File: config.mk
export PLATFORM = asap7
export DESIGN_NAME = stack_arbiter
export DESIGN_NICKNAME = d
export VERILOG_FILES = /design/src/rtl/stack_arbiter.sv
export SDC_FILE = /design/constraint.sdc
export NUM_CORES = 1
export LEC_CHECK = 0
export BUFFER_PORTS_ARGS = -buffer_cell BUFx2_ASAP7_75t_R
export CORE_MARGIN = 1.2
export CORE_UTILIZATION = 58
export CORNER = BC
export CTS_CLUSTER_SIZE = 25
export DETAILED_ROUTE_END_ITERATION = 8
export PLACE_DENSITY = 0.9
export SLEW_MARGIN = 20
export SYNTH_ARGS = -nofsm -noshare
export SYNTH_HDL_FRONTEND = slang
export SYNTH_SLANG_ARGS = --single-unit
File: constraint.sdc
# times in ps, capacitances in fF
create_clock -name clk -period 570 [get_ports clk]
set_clock_uncertainty 15 [all_clocks]
set_input_delay 114 -clock clk [delete_from_list [all_inputs] [get_ports clk]]
set_output_delay 114 -clock clk [all_outputs]
set_load 1 [all_outputs]
File: src/rtl/stack_arbiter.sv
// Two-client req/ack arbiter and sequencer for a shared push/pop stack.
// Define STACK_ARB_FIXED_PRIO_EN for fixed priority (client 0 wins).
module stack_arbiter #(
  parameter int WIDTH = 8,
  parameter int DEPTH = 16,
  parameter int CNT_W = 5
) (
  input  logic             clk,
  input  logic             reset,
  input  logic             req0,
  input  logic             op0,
  input  logic [WIDTH-1:0] din0,
  output logic             ack0,
  output logic             err0,
  output logic [WIDTH-1:0] dout0,
  input  logic             req1,
  input  logic             op1,
  input  logic [WIDTH-1:0] din1,
  output logic             ack1,
  output logic             err1,
  output logic [WIDTH-1:0] dout1,
  output logic             stk_push,
  output logic             stk_pop,
  output logic [WIDTH-1:0] stk_din,
  input  logic [WIDTH-1:0] stk_dout,
  output logic [CNT_W-1:0] count,
  output logic             full,
  output logic             empty
);

  typedef enum logic [1:0] {
    IDLE, ISSUE, WAIT, ACK
  } state_e;

  localparam logic [CNT_W-1:0] DEPTH_C = CNT_W'(DEPTH);
  localparam logic [CNT_W-1:0] ONE_C   = CNT_W'(1);

  state_e           state_q;
  logic             gnt_q;
  logic             op_q;
  logic             ack0_q, ack1_q;
  logic             err0_q, err1_q;
  logic [WIDTH-1:0] dout0_q, dout1_q;
  logic             push_q, pop_q;
  logic [WIDTH-1:0] sdin_q;
  logic [CNT_W-1:0] cnt_q;
  logic             full_q, empty_q;
`ifndef STACK_ARB_FIXED_PRIO_EN
  logic             last_q;
`endif

  logic             any_d;
  logic             gnt_d;
  logic             op_d;
  logic [WIDTH-1:0] din_d;
  logic             legal_d;

  // Pick the winner among pending requests and judge its legality.
  always_comb begin
    any_d = req0 | req1;
`ifdef STACK_ARB_FIXED_PRIO_EN
    gnt_d = ~req0;
`else
    gnt_d = (req0 & req1) ? ~last_q : req1;
`endif
    op_d    = gnt_d ? op1 : op0;
    din_d   = gnt_d ? din1 : din0;
    legal_d = op_d ? (cnt_q < DEPTH_C) : (cnt_q != '0);
  end

  // Transaction FSM; every output is a register written here.
  always_ff @(posedge clk or negedge reset) begin
    if (!reset) begin
      state_q <= IDLE;
      gnt_q   <= 1'b0;
      op_q    <= 1'b0;
      ack0_q  <= 1'b0;
      ack1_q  <= 1'b0;
      err0_q  <= 1'b0;
      err1_q  <= 1'b0;
      dout0_q <= '0;
      dout1_q <= '0;
      push_q  <= 1'b0;
      pop_q   <= 1'b0;
      sdin_q  <= '0;
      cnt_q   <= '0;
      full_q  <= 1'b0;
      empty_q <= 1'b1;
`ifndef STACK_ARB_FIXED_PRIO_EN
      last_q  <= 1'b1;
`endif
    end else begin
      unique case (state_q)
        IDLE: begin
          if (any_d) begin
            gnt_q <= gnt_d;
            op_q  <= op_d;
`ifndef STACK_ARB_FIXED_PRIO_EN
            last_q <= gnt_d;
`endif
            if (legal_d) begin
              sdin_q  <= din_d;
              push_q  <= op_d;
              pop_q   <= ~op_d;
              state_q <= ISSUE;
            end else begin
              ack0_q  <= ~gnt_d;
              ack1_q  <= gnt_d;
              err0_q  <= ~gnt_d;
              err1_q  <= gnt_d;
              state_q <= ACK;
            end
          end
        end
        ISSUE: begin
          push_q <= 1'b0;
          pop_q  <= 1'b0;
          if (op_q) begin
            cnt_q   <= cnt_q + ONE_C;
            full_q  <= (cnt_q + ONE_C) == DEPTH_C;
            empty_q <= 1'b0;
            ack0_q  <= ~gnt_q;
            ack1_q  <= gnt_q;
            state_q <= ACK;
          end else begin
            cnt_q   <= cnt_q - ONE_C;
            full_q  <= 1'b0;
            empty_q <= cnt_q == ONE_C;
            state_q <= WAIT;
          end
        end
        WAIT: begin
          if (gnt_q) dout1_q <= stk_dout;
          else       dout0_q <= stk_dout;
          ack0_q  <= ~gnt_q;
          ack1_q  <= gnt_q;
          state_q <= ACK;
        end
        ACK: begin
          ack0_q  <= 1'b0;
          ack1_q  <= 1'b0;
          err0_q  <= 1'b0;
          err1_q  <= 1'b0;
          state_q <= IDLE;
        end
        default: state_q <= IDLE;
      endcase
    end
  end

  assign ack0     = ack0_q;
  assign ack1     = ack1_q;
  assign err0     = err0_q;
  assign err1     = err1_q;
  assign dout0    = dout0_q;
  assign dout1    = dout1_q;
  assign stk_push = push_q;
  assign stk_pop  = pop_q;
  assign stk_din  = sdin_q;
  assign count    = cnt_q;
  assign full     = full_q;
  assign empty    = empty_q;

endmodule

# [Yosys cells after proc, flatten, opt, wreduce, memory -nomap -nowiden]
# Cells that the tools add are included.
[word_totals] output_inout_bits=37 word_cells=72 in_bits=30 reg_bits=42
[op_classes] n_lt_le_gt_ge=1 mux=27 bitwise_logic=6 addsub=2 reduce_logical=11 eq_ne=9
[ops] op="1-bit two-way mux" n=16
[ops] op="3-bit AND reduction" n=4
[ops] op="8-bit two-way mux" n=1
[ops] op="2-bit != test (second input constant)" n=4
[ops] op="1-bit case mux with 2 select lines" n=4
[ops] op="1-bit case mux with 4 select lines" n=2
[ops] op="2-bit case mux with 4 select lines" n=1
[ops] op="2-bit AND reduction" n=3
[ops] op="5-bit by 1-bit adder with 5-bit output (second input constant)" n=1
[ops] op="5-bit by 1-bit == test with 1-bit output (second input constant)" n=1
[ops] op="5-bit == test (second input constant)" n=1
[ops] op="5-bit < comparator (second input constant)" n=1
[ops] op="5-bit two-way mux" n=1
[ops] op="5-bit nonzero test" n=1
[ops] op="5-bit by 1-bit subtractor with 5-bit output (second input constant)" n=1
[ops] op="2-bit == test (second input constant)" n=2
[ops] op="2-bit two-way mux" n=2
[ops] op="1-bit inverter" n=4
[ops] op="2-bit nonzero test" n=2
[ops] op="2-bit by 1-bit == test with 1-bit output (second input constant)" n=1
[ops] op="2-bit logical NOT" n=1
[ops] op="1-bit AND" n=1
[ops] op="1-bit bitwise OR" n=1

# [Longest topological paths before layout]
# Gate-level depths: netlist (run 1).
[logic_depth] word_depth=7 mapped_depth=8 mapped_depth_nobuf=6

# [Least setup slack after synthesis (run 1)]
# OpenSTA, ideal clock, no wires.
[synth_timing] path_type="input -> register" startpoint="input port req0" endpoint="register sdin_q[0], in the netlist stk_din[0]" setup_ps=15.0 path_slack_ps=304.0 path_buffers=1 arrival_ps=236.0 stages=6 required_ps=540.0 path_cell_list="OR2x2 > BUFx4 > AND2x4 > OA211x2 > OA211x2 > AOI21x1"
[synth_via] elab_chain_len=5 word_cells_on_any_way=7 classes_between="mux: 4; bitwise: 2; reduce/logical: 1"
[synth_rtl] item="start, declared" line="10" source="input logic req0,"
[synth_rtl] item="1-bit AND" line="64" source="gnt_d = (req0 & req1) ? ~last_q : req1;"
[synth_rtl] item="1-bit two-way mux" line="64"
[synth_rtl] item="1-bit two-way mux" line="66" source="op_d = gnt_d ? op1 : op0;"
[synth_rtl] item="1-bit two-way mux" line="68" source="legal_d = op_d ? (cnt_q < DEPTH_C) : (cnt_q != '0);"
[synth_rtl] item="3-bit AND reduction (no source line)"
[synth_rtl] item="end signal, assigned" line="102" source="sdin_q <= din_d;"
[synth_rtl] item="end, declared" line="45" source="logic [WIDTH-1:0] sdin_q;"
# Several ways; a longest one is shown, not always the timed one.
# A chain may end at the register's enable or synchronous reset.

# [Worst setup path after layout (run 1)]
# Ends and elaborated chain as after synthesis.

==> flow_metrics.tcl, run 1 <==
set metrics [dict create \
    cts-root-buf "BUFx2" \
    worstPathCellList "BUFx2 -> INVx1 -> OAI21x1 -> AO211x2 -> OAI21x1 -> OR2x2 -> AOI21x1" \
    drc 0 \
    critPathSlowestCell "OAI21x1" \
    finalCritPeriodShare_pct 51.89 \
    die_w_um 10.02 \
    synth_warnings 1 \
    crit_family "compound AO/OA/AOI/OAI gates" \
    grt_pass1_wl_um 1002 \
    worstHoldPathType "reg -> reg" \
    worstSetupPathType "in -> reg" \
    rsz0062_at_grt "false" \
    max_clock_freq_mhz 3381 \
    cp_slowest_stage_delay_ps 66 \
    final_antenna_net_count 0 \
    post-cts-setup-buffer-count 0 \
    clk_pin_slew_worst_paths_ps 26 \
    io_pins 67 \
    dr.pass1.iters 3 \
    worstPathMaxFanout 25 \
    crit_path_frequent_cell "OAI21x1" \
    grt_pass1_vias 2326 \
    cts_sinks 42 \
    gp_congestion 0.5461 \
    layout_commonest_cell "BUFx2" \
    insertion_delay_ps 39 \
    p_total_w 0.0005969 \
    layout.nets 371 \
    area_growth_pct 21.99 \
    setup_ws_ps 274.2 \
    max-clock-path-buffers 2 \
    syn_inst 240 \
    synth_area_leaders "DFFASRHQNx1, INVx1, AO21x1, NOR2x1, OA211x2" \
    routed-via-count 2385 \
    die_y_um 10.02 \
    postSynthAreaPerCell_um2 0.1403 \
    slew_headroom_pct 52.56 \
    post_cts_resized 0 \
    fillers 304 \
    drt_wl_total_um 615 \
    period_needed_ps 295.8 \
    cp_num_buf_inv 2 \
    critPathCaptureType "flop" \
    num_rows 27 \
    grt_max_degree 43 \
    drtIter0Drc 56 \
    ys_seq_elements 42 \
    hpwl_um 482.2 \
    core_um2 55.11 \
    finalSetupTns_ps 0 \
    power_leakage_nw 19.08 \
    hold_violations 0 \
    peakVddDrop_v 0.002770 \
    pre_cts_slack_ps 234.3 \
    gr-total-overflow 0 \
    io_buffers 66 \
    wl_per_cell_um 1.557 \
    ys_types 35 \
    worstPathRequired_ps 581 \
    die_area_um2 100.4 \
    drive_gt1_share_pct 34.02 \
    power_density_nw_per_um2 14530 \
    cts_tree "built" \
    n_antenna_cell 0 \
    slew_violations 0 \
    synth-seq-area-share_pct 47.27 \
    grt_usage_pct 7.714 \
    cts_buffers 5 \
    cts-hold-fix-buffers 0 \
    synth_top_area_cell "DFFASRHQNx1" \
    status "completed" \
    syn_area_um2 33.68 \
    layout_common_cells "BUFx2, INVx1, DFFASRHQNx1, TIEHIx1, AO21x1" \
    vias_per_cell 6.038 \
    initial_core_util_pct 61.11 \
    cts_htree_levels 2 \
    setup.worst_path.start_class "primary input" \
    synth_top_area_share_pct 47.27 \
    crit_arrival_ps 306 \
    maxCapViolations 0 \
    worstMarginPinSlew_ps 151.8 \
    setup_violations 0 \
]
[sequential cells by signal, indices dropped and copies added (netlist names)]
| name | flops |
|---|---|
| err1 | 1 |
| state_q | 2 |
| op_q | 1 |
| dout1 | 8 |
| ack0 | 1 |
| err0 | 1 |
| dout0 | 8 |
| stk_din | 8 |
| empty | 1 |
| count | 5 |
| gnt_q | 1 |
| last_q | 1 |
| stk_pop | 1 |
| stk_push | 1 |
| full | 1 |
| ack1 | 1 |
[routing by layer]
metal	share of wire [%]	track usage, %	routed length (um)
M6	0	0	0
M4	11	2.800	65
M7	0	0	0
M2	35	16.82	215
M3	47	14.51	286
M5	7.8	3.961	48
[kinds of logic after synthesis]
| logic type | count (synthesis) | share of synthesized area [%] |
|---|---|---|
| xor gates and xnor gates | 6 | 2.857 |
| DFF | 42 | 47.27 |
| other | 1 | 0.1299 |
| and+or+nand+nor | 58 | 16.62 |
| buffers and inverters | 67 | 11.17 |
| AOI/OAI and AO/OA | 66 | 21.95 |
[stage by stage]
stage	hold WS, ps	std cells	area [um^2]	util [%]
2_1_floorplan	23.04	281	35.47	-
3_3_place_gp	24.31	388	40.47	73.44
3_5_place_dp	24.61	388	40.47	73.44
4_1_cts	25.08	395	41.09	74.55
5_1_grt	26.06	395	41.09	74.55
6_report	24.93	395	41.09	74.55
[layout make-up]
class,count,area [um^2],area share (%)
clock buffers,6,0.5395,1.313
inverters,54,2.377,5.784
flip-flops and latches,42,15.92,38.75
repair buffers,66,4.811,11.71
well taps,54,1.575,3.833
tie cells,42,1.837,4.471
clock inverters,1,0.07290,0.1774
multi-input cells,130,13.95,33.96
[power by group]
group / total (W) / switching (W) / internal [W]
Clock: 0.0000556 / 0.0000348 / 0.0000208
Combinational: 0.000297 / 0.000136 / 0.000162
Sequential: 0.000244 / 0.0000601 / 0.000184
[synth_stat cells]
| library cell | n |
|---|---|
| AO32x1 | 1 |
| TIEHIx1 | 1 |
| OAI21x1 | 4 |
| AND4x2 | 2 |
| NAND2x1 | 12 |
| XNOR2x2 | 6 |
| INVx2 | 1 |
| NAND3x1 | 1 |
| BUFx4 | 1 |
| AND2x2 | 6 |
| BUFx4f | 2 |
| OR2x4 | 1 |
| AND4x1 | 1 |
| BUFx3 | 2 |
| AND5x2 | 1 |
| AO221x1 | 2 |
| AO21x1 | 25 |
| OR3x4 | 1 |
| OA21x2 | 5 |
| OAI22x1 | 1 |
| AOI211x1 | 3 |
| AOI21x1 | 11 |
| BUFx6f | 4 |
| INVx1 | 53 |
| DFFASRHQNx1 | 42 |
| AO211x2 | 2 |
| NOR2x1 | 17 |
| OR3x2 | 1 |
| OR3x1 | 1 |
| AND3x1 | 9 |
| AND2x4 | 1 |
| OA211x2 | 12 |
| BUFx2 | 4 |
| OR4x2 | 1 |
| OR2x2 | 3 |
[path summary, 6_finish.rpt]
kind	start	to	slack [ps]	depth (start not counted)
worst max-delay path	req0	stk_din[0]	274	7
worst min register to register	stk_din[1]	stk_din[1]	25	1
worst min-delay path	stk_din[1]	stk_din[1]	25	1
worst max register to register	last_q	stk_din[0]	308	5
min in group asynchronous	reset	stk_din[1]	77	1
max in group asynchronous	reset	empty	401	1
Power figures use the tool's default switching activity.
==> run 2, diff against run 1 <==
--- a/config.mk
+++ b/config.mk
@@ -7,11 +7,11 @@
 export LEC_CHECK = 0
 export BUFFER_PORTS_ARGS = -buffer_cell BUFx2_ASAP7_75t_R
 export CORE_MARGIN = 1.2
-export CORE_UTILIZATION = 58
+export CORE_UTILIZATION = 49
 export CORNER = BC
 export CTS_CLUSTER_SIZE = 25
 export DETAILED_ROUTE_END_ITERATION = 8
-export PLACE_DENSITY = 0.9
+export PLACE_DENSITY = 0.81
 export SLEW_MARGIN = 20
 export SYNTH_ARGS = -nofsm -noshare
 export SYNTH_HDL_FRONTEND = slang
==> constraint.sdc (replaced) <==
# times in ps, capacitances in fF
create_clock -name clk -period 240 [get_ports clk]
set_clock_uncertainty 15 [all_clocks]
set_input_delay 48 -clock clk [delete_from_list [all_inputs] [get_ports clk]]
set_output_delay 48 -clock clk [all_outputs]
set_load 1 [all_outputs]
==> run 2 against run 1 <==
Net effect:
- clock power increased by 130%
- wire length increased by 4.6%
- register-to-register slack got worse by 280 ps
- combinational power increased to 2.7 times the previous value
- critical path depth decreased by 2
- worst setup slack got worse by 250 ps
- non-clock buffer count increased by 15
==> flow_metrics.tcl, run 2 (same netlist as run 1, synthesis figures left out) <==
set metrics [dict create \
    worstMarginPinSlew_ps 105.3 \
    routed-via-count 2457 \
    core_um2 66.48 \
    worstPathMaxFanout 8 \
    post-cts-setup-buffer-count 0 \
    cts_sinks 42 \
    critPathCaptureType "flop" \
    final_antenna_net_count 0 \
    gr-total-overflow 0 \
    finalSetupTns_ps 0 \
    setup_violations 0 \
    worstSetupPathType "reg -> reg" \
    layout.nets 386 \
    ff2ff_setup_slack_ps 26 \
    clk_pin_slew_worst_paths_ps 31 \
    initial_core_util_pct 50.66 \
    cts_tree "built" \
    layout_commonest_cell "BUFx2" \
    cts_buffers 5 \
    worstPathRequired_ps 253 \
    finalCritPeriodShare_pct 89.28 \
    max-clock-path-buffers 2 \
    grt_pass1_vias 2378 \
    ff_latch_area_um2 15.92 \
    grt_max_degree 28 \
    max_clock_freq_mhz 4667 \
    hold_violations 0 \
    drt_wl_total_um 643 \
    crit_arrival_ps 227 \
    gp_congestion 0.5327 \
    drtIter0Drc 55 \
    drc 0 \
    n_antenna_cell 0 \
    setup.worst_path.start_class "flop" \
    num_rows 30 \
    power_leakage_nw 20.01 \
    die_y_um 10.69 \
    die_w_um 10.69 \
    drive_gt1_share_pct 36.97 \
    multi_input_area_um2 13.95 \
    io_pins 67 \
    worstHoldPathType "in -> reg" \
    dr.pass1.iters 2 \
    slew_violations 0 \
    vias_per_cell 5.892 \
    io_buffers 66 \
    grt_usage_pct 7.127 \
    peakVddDrop_v 0.006999 \
    maxCapViolations 0 \
    rsz0062_at_grt "false" \
    status "completed" \
    grt_pass1_wl_um 1049 \
    slew_headroom_pct 67.09 \
    wl_per_cell_um 1.542 \
    cts_htree_levels 2 \
    power_density_nw_per_um2 34240 \
    die_area_um2 114.3 \
    hpwl_um 510.3 \
    final_cells 417 \
    period_needed_ps 214.3 \
    place_inst 404 \
    insertion_delay_ps 41 \
    fillers 407 \
    area_growth_pct 26.19 \
    cts-root-buf "BUFx2" \
    layout_common_cells "BUFx2, INVx1, DFFASRHQNx1, TIEHIx1, AO21x1" \
]
-- run 2: repair_timing --
action | in CTS | in global routing
gates resized for setup | 0 | 0
hold endpoints to repair | 0 | 9
hold buffers | 0 | 5
-- run 2: path summary, 6_finish.rpt --
check,endpoint,from,cells after the start
worst min register to register,stk_din[4],stk_din[4],1
worst max-delay path,stk_din[1],last_q,5
max in group asynchronous,dout0[7],reset,3
min in group asynchronous,stk_din[2],reset,2
worst min-delay path,dout1[2],stk_dout[2],2
worst max register to register,stk_din[1],last_q,5
-- run 2: where the power goes --
part | switching (W) | internal (W) | total, W
logic | 0.000376 | 0.000416 | 0.000792
clock network | 0.0000935 | 0.0000370 | 0.000130
registers | 0.0000968 | 0.000436 | 0.000533
total | 0.000567 | 0.000889 | 0.00146
-- run 2: cell type report --
type	instances	share of cell area (%)
Timing Repair Buffer	81	14.24
Tap cell	60	4.117
Tie cell	42	4.322
Sequential cell	42	37.46
Multi-Input combinational cell	130	32.83
Clock buffer	5	0.8576
Clock inverter	3	0.5832
Inverter	54	5.592
-- run 2: per-stage QoR --
step / hold WS [ps] / setup WS [ps] / utilization, % / power, W / cell area [um^2]
global route: 0.5249 / 22.30 / 63.93 / 0.001519 / 42.50
finish: 3.300 / 25.73 / 63.93 / 0.001455 / 42.50
detailed placement: 24.63 / 16.36 / 62.46 / 0.001337 / 41.52
floorplan: 7.208 / 32.39 / - / 0.001155 / 35.47
CTS: 1.182 / 26.64 / 63.38 / 0.001462 / 42.14
global placement: 24.36 / 19.16 / 62.46 / 0.001322 / 41.52
-- run 2: critical path, stage by stage (launching register included) --
cell	delay (ps)
DFFASRHQNx1	57
OA211x2	33
AO211x2	21
OA211x2	33
OA211x2	31
AOI21x1	9
-- run 2: metal layers --
metal	wire (um)	share of wire, %	GRT usage (%)	vias up
M1	-	-	-	955
M2	219	34	14.47	1313
M3	314	49	14.62	146
M4	66	10	2.654	43
M5	43	6.7	3.089	0
M6	0	0	0	0
M7	0	0	0	-
==> run 3, diff against run 2 <==
--- a/config.mk
+++ b/config.mk
@@ -7,11 +7,11 @@
 export LEC_CHECK = 0
 export BUFFER_PORTS_ARGS = -buffer_cell BUFx2_ASAP7_75t_R
 export CORE_MARGIN = 1.2
-export CORE_UTILIZATION = 49
+export CORE_UTILIZATION = 45
 export CORNER = BC
 export CTS_CLUSTER_SIZE = 25
 export DETAILED_ROUTE_END_ITERATION = 8
-export PLACE_DENSITY = 0.81
+export PLACE_DENSITY = 0.76
 export SLEW_MARGIN = 20
 export SYNTH_ARGS = -nofsm -noshare
 export SYNTH_HDL_FRONTEND = slang
==> constraint.sdc (replaced) <==
# times in ps, capacitances in fF
create_clock -name clk -period 180 [get_ports clk]
set_clock_uncertainty 15 [all_clocks]
set_input_delay 36 -clock clk [delete_from_list [all_inputs] [get_ports clk]]
set_output_delay 36 -clock clk [all_outputs]
set_load 1 [all_outputs]
==> run 3 against run 2 <==
Net effect:
- the flow now finishes with violations (negative setup slack)
- critical path depth increased by 1
- total power increased by 64%
- register-to-register slack got worse by 54 ps
- worst hold slack improved by 0.12 ps
- cell count increased by 13%
- global-route usage increased by 0.13 points
- final area increased by 17%
- combinational power increased by 84%
- non-clock buffer count increased by 52
- sequential power increased by 38%
- die area increased by 6.9%
==> flow_metrics.tcl, run 3 (same netlist as run 1, synthesis figures left out) <==
set metrics [dict create \
    drtIter0Drc 46 \
    slew_headroom_pct 84.41 \
    peakVddDrop_v 0.01155 \
    crit_arrival_ps 220 \
    cp_num_buf_inv 1 \
    worstPathMaxFanout 8 \
    power_leakage_nw 26.74 \
    layout.nets 438 \
    timing.rr.start "count[2]" \
    p_int_w 0.001501 \
    grt_pass1_wl_um 1151 \
    swShare_pct 37.05 \
    io_pins 67 \
    vias_per_cell 5.618 \
    worstHoldPathType "in -> reg" \
    worstHoldStart "stk_dout[3]" \
    crit_path_frequent_cell "OA211x2" \
    wl_m4_um 62 \
    violations "negative setup slack" \
    period_needed_ps 208.5 \
    worstMarginPinSlew_ps 49.88 \
    slew_violations 0 \
    worstPathCellList "AND5x2 -> INVx2 -> AO211x2 -> OA211x2 -> OA211x2 -> AOI21x1" \
    area_growth_pct 47.66 \
    grt_max_degree 22 \
    ff2ff_setup_slack_ps -29 \
    gp_congestion 0.5417 \
    utilization_pct 69.20 \
    num_rows 31 \
    drc 0 \
    core_um2 71.86 \
    cts_sinks 42 \
    die_y_um 11.05 \
    p_comb_share_pct 61.3 \
    dr.pass1.iters 2 \
    final_antenna_net_count 0 \
    min_to "dout1[3]" \
    routed-via-count 2646 \
    setup_violations 31 \
    critPathLaunch "count[2]" \
    drt-m2-wl_um 258 \
    n_antenna_cell 0 \
    cp_slowest_stage_delay_ps 49 \
    drive_gt1_share_pct 51.59 \
    power_density_nw_per_um2 47950 \
    setup_ws_ps -28.55 \
    power.switching_w 0.0008835 \
    cts_htree_levels 2 \
    max_clock_freq_mhz 4795 \
    die_area_um2 122.1 \
    finalSetupTns_ps -336.0 \
    setup.worst_path.start_class "flop" \
    crit_family "compound AO/OA/AOI/OAI gates" \
    die_w_um 11.05 \
    layout_commonest_cell "BUFx2" \
    cts_buffers 5 \
    insertion_delay_ps 40 \
    gr-total-overflow 0 \
    worst_r2r_endpoint "stk_din[4]" \
    initial_core_util_pct 46.87 \
    hold_violations 0 \
    wl_per_cell_um 1.518 \
    maxCapViolations 0 \
    critPathSlowestCell "DFFASRHQNx1" \
    p_clk_share_pct 7.9 \
    max-clock-path-buffers 2 \
    fillers 377 \
    pwr-share-seq_pct 30.8 \
    cts-root-buf "BUFx2" \
    place_inst 430 \
    cts_tree "built" \
    hpwl_um 521.7 \
    wl_m3_um 356 \
    critPathCaptureType "flop" \
    status "complete, but fails checks" \
    r2r_cells 6 \
    worstSetupPathType "reg -> reg" \
    finalCritPeriodShare_pct 115.9 \
    grt_usage_pct 7.259 \
    clk_pin_slew_worst_paths_ps 29 \
    io_buffers 66 \
    hold_depth 3 \
    rsz0062_at_grt "true" \
    drt_wl_total_um 715 \
    worstPathRequired_ps 192 \
    grt_pass1_vias 2499 \
    final_cells 471 \
    layout_common_cells "BUFx2, INVx1, BUFx3, DFFASRHQNx1, TIEHIx1" \
]
## run 3: routing by layer
layer	vias up	part of all wire [%]	global-route usage (%)
M6	0	0	0
M2	1402	36	15.74
M1	1059	-	-
M5	0	5.3	2.572
M4	45	8.7	2.516
M3	140	50	14.67
M7	-	0	0
## run 3: power groups by stage
stage | combinational [W] | clock (W) | sequential [W]
finish | 0.00146 | 0.000187 | 0.000735
global route | 0.00153 | 0.000202 | 0.000746
CTS | 0.00129 | 0.000190 | 0.000711
detailed placement | 0.00118 | 0 | 0.000720
global placement | 0.00117 | 0 | 0.000717
floorplan | 0.000831 | 0 | 0.000712
## run 3: final cells by class
cell class / count / area, um^2 / area share, %
sequential: 42 / 15.92 / 32.01
multi-input combinational: 130 / 15.28 / 30.72
timing repair buffer: 133 / 11.69 / 23.51
inverter: 54 / 2.508 / 5.043
tie: 42 / 1.837 / 3.694
tap: 62 / 1.808 / 3.635
clock buffer: 6 / 0.5395 / 1.085
clock inverter: 2 / 0.1458 / 0.2932
## run 3: how the worst max path moves through the flow
stage / endpoint / slack (ps) / cells after the start
4_1_cts: stk_din[4] / -28 / 6
3_3_place_gp: stk_din[6] / -26 / 7
2_1_floorplan: stk_din[7] / -28 / 6
3_5_place_dp: stk_din[4] / -28 / 7
5_1_grt: stk_din[4] / -34 / 6
6_report: stk_din[4] / -29 / 6
## run 3: through the flow
stage / area (um^2) / setup WS [ps] / power, W / hold WS [ps]
2_1_floorplan: 35.50 / -27.61 / 0.001543 / -4.792
3_3_place_gp: 43.97 / -25.67 / 0.001889 / 24.35
3_5_place_dp: 43.97 / -27.71 / 0.001904 / 24.69
4_1_cts: 46.85 / -27.91 / 0.002188 / 0.6616
5_1_grt: 49.73 / -33.72 / 0.002477 / 0.2246
6_report: 49.73 / -28.55 / 0.002385 / 3.425
## run 3: what timing repair did
action                                  in CTS  in global routing
hold buffers                                11                  4
setup buffers                                8                  9
gates resized for setup                     16                 35
hold endpoints to repair                    31                  7
cloned                                       2                  0
endpoints found under the setup margin      34                 41
pin swaps                                    5                 14
## run 3: worst reg2reg max path, stage by stage (launching register included)
cell and delay [ps]:
DFFASRHQNx1 49, AND5x2 35, INVx2 7, AO211x2 16, OA211x2 32, OA211x2 33, AOI21x1 9
